===== config.mk =====
export PLATFORM = ihp-sg13g2
export DESIGN_NAME = alu_cmd_seq
export DESIGN_NICKNAME = d
export VERILOG_FILES = /design/src/rtl/alu_cmd_seq.sv
export SDC_FILE = /design/constraint.sdc
export NUM_CORES = 1
export LEC_CHECK = 0
export ABC_CLOCK_PERIOD_IN_PS = 1000
export BUFFER_PORTS_ARGS = -buffer_cell sg13g2_buf_2
export CORE_MARGIN = 22
export CORE_UTILIZATION = 40
export CTS_CLUSTER_DIAMETER = 40
export DETAILED_ROUTE_END_ITERATION = 6
export PLACE_DENSITY = 0.73
export SETUP_SLACK_MARGIN = 0.15
export SKIP_CTS_REPAIR_TIMING = 1
export SYNTH_ARGS = -nofsm -noshare
export SYNTH_HDL_FRONTEND = slang
export SYNTH_SLANG_ARGS = --single-unit

===== constraint.sdc =====
create_clock -name clk -period 1 [get_ports clk]
set_input_delay 0.1 -clock clk [delete_from_list [all_inputs] [get_ports clk]]
set_output_delay 0.1 -clock clk [all_outputs]
set_load 0.02 [all_outputs]

===== src/rtl/alu_cmd_seq.sv =====
// rtl/alu_cmd_seq.sv - command-driven accumulator sequencer in front of a 4-bit combinational ALU
// MUL is done as repeated ALU ADDs of the accumulator into a running product.
module alu_cmd_seq #(
  parameter int WIDTH = 4
) (
  input  logic             clk,
  input  logic             rst_n,
  input  logic             cmd_valid,
  output logic             cmd_ready,
  input  logic [2:0]       cmd_op,
  input  logic [WIDTH-1:0] cmd_data,
  output logic [1:0]       alu_func,
  output logic [WIDTH-1:0] alu_a,
  output logic [WIDTH-1:0] alu_b,
  input  logic [WIDTH-1:0] alu_c,
  output logic             rsp_valid,
  input  logic             rsp_ready,
  output logic [WIDTH-1:0] rsp_data,
  output logic             busy
);

  localparam logic [2:0] OP_LOAD = 3'b100;
  localparam logic [2:0] OP_MUL  = 3'b101;
  localparam logic [2:0] OP_READ = 3'b110;
  localparam logic [2:0] OP_CLR  = 3'b111;
  localparam logic [1:0] FN_ADD  = 2'b11;
  localparam logic [WIDTH-1:0] ONE = {{(WIDTH-1){1'b0}}, 1'b1};

  typedef enum logic [1:0] {S_IDLE, S_EXEC, S_MUL, S_RESP} state_t;

  state_t           r_state;
  state_t           w_next;
  logic [WIDTH-1:0] r_acc;
  logic [WIDTH-1:0] r_prod;
  logic [WIDTH-1:0] r_cnt;
  logic [2:0]       r_op;
  logic [WIDTH-1:0] r_data;
  logic             w_accept;

  assign w_accept  = cmd_valid && (r_state == S_IDLE);
  assign cmd_ready = (r_state == S_IDLE);
  assign busy      = (r_state != S_IDLE);
  assign rsp_valid = (r_state == S_RESP);
  assign rsp_data  = r_acc;

  always_ff @(posedge clk or negedge rst_n) begin
    if (!rst_n) begin
      r_state <= S_IDLE;
    end else begin
      r_state <= w_next;
    end
  end

  always_comb begin
    w_next   = r_state;
    alu_func = 2'b00;
    alu_a    = '0;
    alu_b    = '0;
    case (r_state)
      S_IDLE: begin
        if (cmd_valid) begin
          w_next = (cmd_op == OP_MUL) ? S_MUL : S_EXEC;
        end
      end
      S_EXEC: begin
        // Only the logic/arithmetic opcodes (op[2]==0) go through the ALU.
        if (!r_op[2]) begin
          alu_func = r_op[1:0];
          alu_a    = r_acc;
          alu_b    = r_data;
        end
        w_next = S_RESP;
      end
      S_MUL: begin
        if (r_cnt != '0) begin
          alu_func = FN_ADD;
          alu_a    = r_prod;
          alu_b    = r_acc;
        end else begin
          w_next = S_RESP;
        end
      end
      S_RESP: begin
        if (rsp_ready) begin
          w_next = S_IDLE;
        end
      end
      default: w_next = S_IDLE;
    endcase
  end

  always_ff @(posedge clk or negedge rst_n) begin
    if (!rst_n) begin
      r_acc  <= '0;
      r_prod <= '0;
      r_cnt  <= '0;
      r_op   <= '0;
      r_data <= '0;
    end else begin
      case (r_state)
        S_IDLE: begin
          if (w_accept) begin
            r_op   <= cmd_op;
            r_data <= cmd_data;
            if (cmd_op == OP_MUL) begin
              r_prod <= '0;
              r_cnt  <= cmd_data;
            end
          end
        end
        S_EXEC: begin
          case (r_op)
            OP_LOAD: r_acc <= r_data;
            OP_READ: r_acc <= r_acc;
            OP_CLR:  r_acc <= '0;
            default: r_acc <= alu_c;
          endcase
        end
        S_MUL: begin
          if (r_cnt != '0) begin
            r_prod <= alu_c;
            r_cnt  <= r_cnt - ONE;
          end else begin
            r_acc <= r_prod;
          end
        end
        default: r_acc <= r_acc;
      endcase
    end
  end

endmodule


==> flow_summary.yaml, run 1 <==
route:
  drtAntennaViolNets: 0
  drt_iter0_markers: 105
  via_per_inst: 6.326
  wl_per_cell_um: 26.64
  post-route-drc-count: 0
  drt-total-wl_um: 5967
  drt_pass1_iterations: 4
  vias: 1417
timing:
  fin_crit_sh_pct: 112.1
  tightest_slew_ns: 0.2148
  period_needed_ns: 1.121
  fin_skew_ns: 0.007641
  setup_tns_ns: -1.485
  maxSlewHeadroom_pct: 91.43
  setup_viol: 22
  setup_ws_ns: -0.1208
  hold_viol_final: 0
  rsz0062_at_grt: "yes"
  holdWs_ns: 0.06642
  finalMaxSlewViolations: 0
  timing.fmax_ghz: 0.8922
  drv_fanout: 0
cts:
  cts_tree: "built"
  cts_made_buffers: 5
  path_clk_slew_ns: 0.05
  cts_max_path_buffers: 2
  clock-root-buffer: "buf_4"
  clkLatencyLatePin_ns: 0.19
  cts.sinks: 21
  h-tree-depth: 2
global_route:
  grt_max_degree: 9
  track_usage_pct: 4.983
  grt_pass1_vias: 1225
  grt_pass1_wl_um: 7819
  grt_overflow: 0
  antenna_found_initial: 0
final_layout:
  fin_util_pct: 60.43
  fin_nets: 238
  final_cell_count_no_fill: 224
  antenna_cells: 0
  fin_area_um2: 3291
  drive_above_1_share_pct: 32.59
  syn2layout_area_growth_pct: 42.72
hold_path:
  whs_endpoint: "r_state[1]"
  holdPathStages: 2
  hp-class: "in2reg"
  min-delay-start: "rsp_ready"
placed_design:
  gp_congestion: 0.4889
  pre_cts_ws_ns: -0.02162
  dpl_cell_area_um2: 2680
  dp_hpwl_um: 4153
  port_buffers: 31
  dpl.cell_count: 187
floorplan:
  rows: 19
  initial_utilization_pct: 42.34
  io-pin-count: 32
  tapcell.inserted: 0
  die_width_um: 119.9
  fp.dieArea_um2: 14380
  coreArea_um2: 5447
  die_h_um: 119.9
synth:
  ys_seq_area_share_pct: 44.62
  yosysWarnings: 1
  synth_top_area_share_pct: 44.62
  synthCells: 144
  yosysMostFrequentCell: "dfrbpq_1"
  ys_top_cells_by_count: "21 x dfrbpq_1, 19 x o21ai_1, 15 x inv_1"
  synth_fp_nets: 159
  ys_ff_latch: 21
  synthFlopType: "dfrbpq_1"
  syn_area_um2: 2306
  synth_cell_types: 27
  synth_area_leader_cell: "dfrbpq_1"
  ys_top_cells_by_area: "dfrbpq_1 45%, o21ai_1 7.5%, mux2_1 7.1%"
  syn_area_per_cell_um2: 16.01
setup_path:
  cpMostUsedCell: "buf_2"
  r2r_slack_ns: -0.09
  timing.rr.start: "r_state[1]"
  crit_required_ns: 0.90
  crit_family: "buffers and inverters"
  crit_arrival_ns: 1.02
  reg2reg_depth: 5
  max_stage_delay_ns: 0.21
  cp_num_buf_inv: 4
  crit_path_max_fanout: 6
  crit_type: "reg2out"
  cp-startpoint: "r_state[0]"
  endpoint_kind: "output port"
  cp-start-kind: "flip-flop"
  cp_slowest_cell: "dfrbpq_2"
  path_cells: "buf_2, nand2b_2, nor2_2, buf_2, a22oi_1, inv_1, buf_8"
  rr_endpoint: "r_cnt[0]"
run_status:
  violations: "setup timing"
  outcome: "finished with violations"
run:
  drv_cap: 0
pwr:
  max-vdd-ir-drop_mv: 8.433
  pwr_density_cell_nw_per_um2: 1496
  p_total_mw: 4.925
  power.leakage_nw: 160.5
## where the power goes
part | internal (mW) | total [mW] | switching, mW
sequential | 1.72 | 2.00 | 0.279
combinational | 1.37 | 2.53 | 1.17
clock | 0.193 | 0.395 | 0.202
total | 3.28 | 4.92 | 1.65
## cell usage in the layout, fill, tap and decap left out, drive strengths merged
cell type	count
nand3	5
a21o	3
nand2	13
and2	6
buf	82
nand3b	2
a221oi	8
o21ai	19
mux2	11
nand2b	8
inv	18
nor2	3
or2	3
dfrbpq	21
or3	2
a21oi	4
nor3	4
nor2b	2
a22oi	10
## worst max path at each step
stage	endpoint	depth (start not counted)
detailed placement	rsp_data[3]	6
finish	alu_b[2]	7
global route	alu_a[1]	6
CTS	alu_a[0]	6
floorplan	r_cnt[0]	4
global placement	rsp_data[2]	6
## kinds of logic (layout without fill, tap and decap cells)
kind of cell,after synthesis,after routing,synth area share (%)
DFF,21,21,44.62
and+or+nand+nor,48,48,19.83
muxes,11,11,8.813
AOI/OAI and AO/OA,44,44,20.68
buffers and inverters,20,100,6.059
## worst reg2reg max path: cells and delay by family, from the launching register on
| kind | cells | stage delay (ns) |
|---|---|---|
| and+or+nand+nor | 2 | 0.38 |
| AOI/OAI and AO/OA | 2 | 0.28 |
| DFF | 1 | 0.22 |
| buffers and inverters | 1 | 0.09 |
## state kept, by name (all words and copies together), names as in the netlist
signal,flops
rsp_data,4
r_state,2
r_cnt,4
r_op,3
r_prod,4
r_data,4
## metal layers
layer   routed length [um]  GRT usage, %  vias up
Metal2                3105         12.55      663
Metal1                   -             -      689
Metal4                 343             0        0
Metal3                2518         7.960       65
Metal5                   0             0        -
## layout make-up
cell class | instances | area, um2
Inverter | 15 | 94.35
Timing Repair Buffer | 77 | 899.9
Clock inverter | 3 | 16.33
Sequential cell | 21 | 1038
Multi-Input combinational cell | 103 | 1170
Fill cell | 289 | 2156
Clock buffer | 5 | 72.58
(Power assumes the default switching activity.)
==> run 2: changes to the inputs <==
--- a/config.mk
+++ b/config.mk
@@ -5,7 +5,7 @@
 export SDC_FILE = /design/constraint.sdc
 export NUM_CORES = 1
 export LEC_CHECK = 0
-export ABC_CLOCK_PERIOD_IN_PS = 1000
+export ABC_CLOCK_PERIOD_IN_PS = 1200
 export BUFFER_PORTS_ARGS = -buffer_cell sg13g2_buf_2
 export CORE_MARGIN = 22
 export CORE_UTILIZATION = 40
==> constraint.sdc (replaced) <==
create_clock -name clk -period 1.2 [get_ports clk]
set_input_delay 0.12 -clock clk [delete_from_list [all_inputs] [get_ports clk]]
set_output_delay 0.12 -clock clk [all_outputs]
set_load 0.02 [all_outputs]
==> run 2 against run 1 <==
  * Largest power group is now registers
  * Hold slack improved by 0.011 ns
  * The run now ends clean
  * Combinational power is 41% lower
  * Cell area shrank 15%
  * Sequential share of layout area up 5.6 points
  * Register-to-register slack improved by 0.26 ns
  * Highest routed layer unchanged
==> flow_summary.yaml, run 2 (synthesized netlist as in run 1, its figures left out) <==
setup_path:
  cp-startpoint: "r_cnt[1]"
  crit_path_max_fanout: 8
  crit_required_ns: 1.08
  max_stage_delay_ns: 0.21
  endpoint: "alu_b[2]"
  crit_type: "reg2out"
  r2r_slack_ns: 0.17
  cp-start-kind: "flip-flop"
  crit_arrival_ns: 1.00
  cpMostUsedCell: "buf_8"
  path_cells: "nor3_2, a21oi_2, buf_8, a22oi_1, inv_1, buf_8"
  endpoint_kind: "output port"
  reg2reg_depth: 5
  rr_endpoint: "r_prod[2]"
  cp_slowest_cell: "dfrbpq_2"
  timing.rr.start: "r_cnt[1]"
  path_depth: 6
  cp_num_buf_inv: 3
  crit_family: "buffers and inverters"
final_layout:
  final_common_cell: "buf_2"
  fin_nets: 207
  antenna_cells: 0
  syn2layout_area_growth_pct: 21.48
  drive_above_1_share_pct: 30.05
  fin_util_pct: 51.43
  layout_common_cells: "30 x buf_2, 19 x o21ai_1, 18 x inv_1, 15 x dfrbpq_1"
floorplan:
  fp.dieArea_um2: 14380
  initial_utilization_pct: 42.34
  die_h_um: 119.9
  rows: 19
  tapcell.inserted: 0
  coreArea_um2: 5447
  io-pin-count: 32
  die_width_um: 119.9
route:
  post-route-drc-count: 0
  drtAntennaViolNets: 0
  via_per_inst: 6.207
  drt_iter0_markers: 79
  vias: 1198
  drt-total-wl_um: 5219
  wl_per_cell_um: 27.04
  drt_pass1_iterations: 4
global_route:
  grt_overflow: 0
  grt_max_degree: 9
  grt_pass1_vias: 1246
  antenna_found_initial: 0
  grt_pass1_wl_um: 7862
  track_usage_pct: 5.012
pwr:
  internal_power_mw: 2.317
  seq_power_share_pct: 48.2
  max-vdd-ir-drop_mv: 9.446
  p_total_mw: 3.510
  p_comb_share_pct: 42.5
  switchingPower_mw: 1.192
  swShare_pct: 33.97
  pwr_density_cell_nw_per_um2: 1253
  power.leakage_nw: 181.7
  pwr-share-clk_pct: 9.2
cts:
  cts_made_buffers: 5
  clock-root-buffer: "buf_4"
  cts_max_path_buffers: 2
  cts.sinks: 21
  h-tree-depth: 2
  cts_tree: "built"
  path_clk_slew_ns: 0.04
  clkLatencyLatePin_ns: 0.19
timing:
  finalMaxSlewViolations: 0
  period_needed_ns: 1.116
  setup_viol: 0
  rsz0062_at_grt: "yes"
  hold_viol_final: 0
  timing.fmax_ghz: 0.8957
  setup_tns_ns: 0
  tightest_slew_ns: 0.2363
  fin_crit_sh_pct: 93.04
  fin_skew_ns: 0.004652
  drv_fanout: 0
  maxSlewHeadroom_pct: 90.58
hold_path:
  hp-class: "in2reg"
placed_design:
  dp_hpwl_um: 4272
  port_buffers: 31
  gp_congestion: 0.5416
run:
  drv_cap: 0
run_status:
  outcome: "complete, no violations"
## run 2: worst min path at each step
stage | startpoint | endpoint | slack [ns] | cells past startpoint
floorplan | rsp_ready | r_state[0] | 0.20 | 1
global placement | rsp_ready | r_state[1] | 0.27 | 2
detailed placement | rsp_ready | r_state[0] | 0.28 | 2
CTS | rsp_ready | r_state[0] | 0.07 | 2
global route | rsp_ready | r_state[0] | 0.07 | 2
finish | rsp_ready | r_state[0] | 0.08 | 2
## run 2: metal layers
layer,GRT usage [%],wire length [um],vias to the layer above
Metal1,-,-,623
Metal5,0,0,-
Metal3,8.111,2434,23
Metal4,0.3020,130,0
Metal2,12.18,2654,552
## run 2: power groups by stage
stage | registers (mW) | logic, mW | clock network (mW)
6_report | 1.69 | 1.49 | 0.324
2_1_floorplan | 1.61 | 0.988 | 0
3_5_place_dp | 1.68 | 1.36 | 0
5_1_grt | 1.73 | 1.61 | 0.349
3_3_place_gp | 1.67 | 1.32 | 0
4_1_cts | 1.67 | 1.37 | 0.327
## run 2: cell type report
type,count,area (um2)
Sequential cell,21,1040
Fill cell,317,2645
Clock inverter,3,16.33
Clock buffer,5,72.58
Multi-Input combinational cell,103,1147
Timing Repair Buffer,46,444.5
Inverter,15,81.65
## run 2: per-stage QoR
step,std cells,hold WS [ns],cell area (um2),setup slack [ns]
floorplan,144,0.1989,2306,0.2197
global placement,180,0.2720,2602,0.1651
detailed placement,180,0.2804,2602,0.1272
CTS,188,0.07437,2691,-0.1020
global route,193,0.06952,2801,0.03302
finish,193,0.07750,2801,0.08357
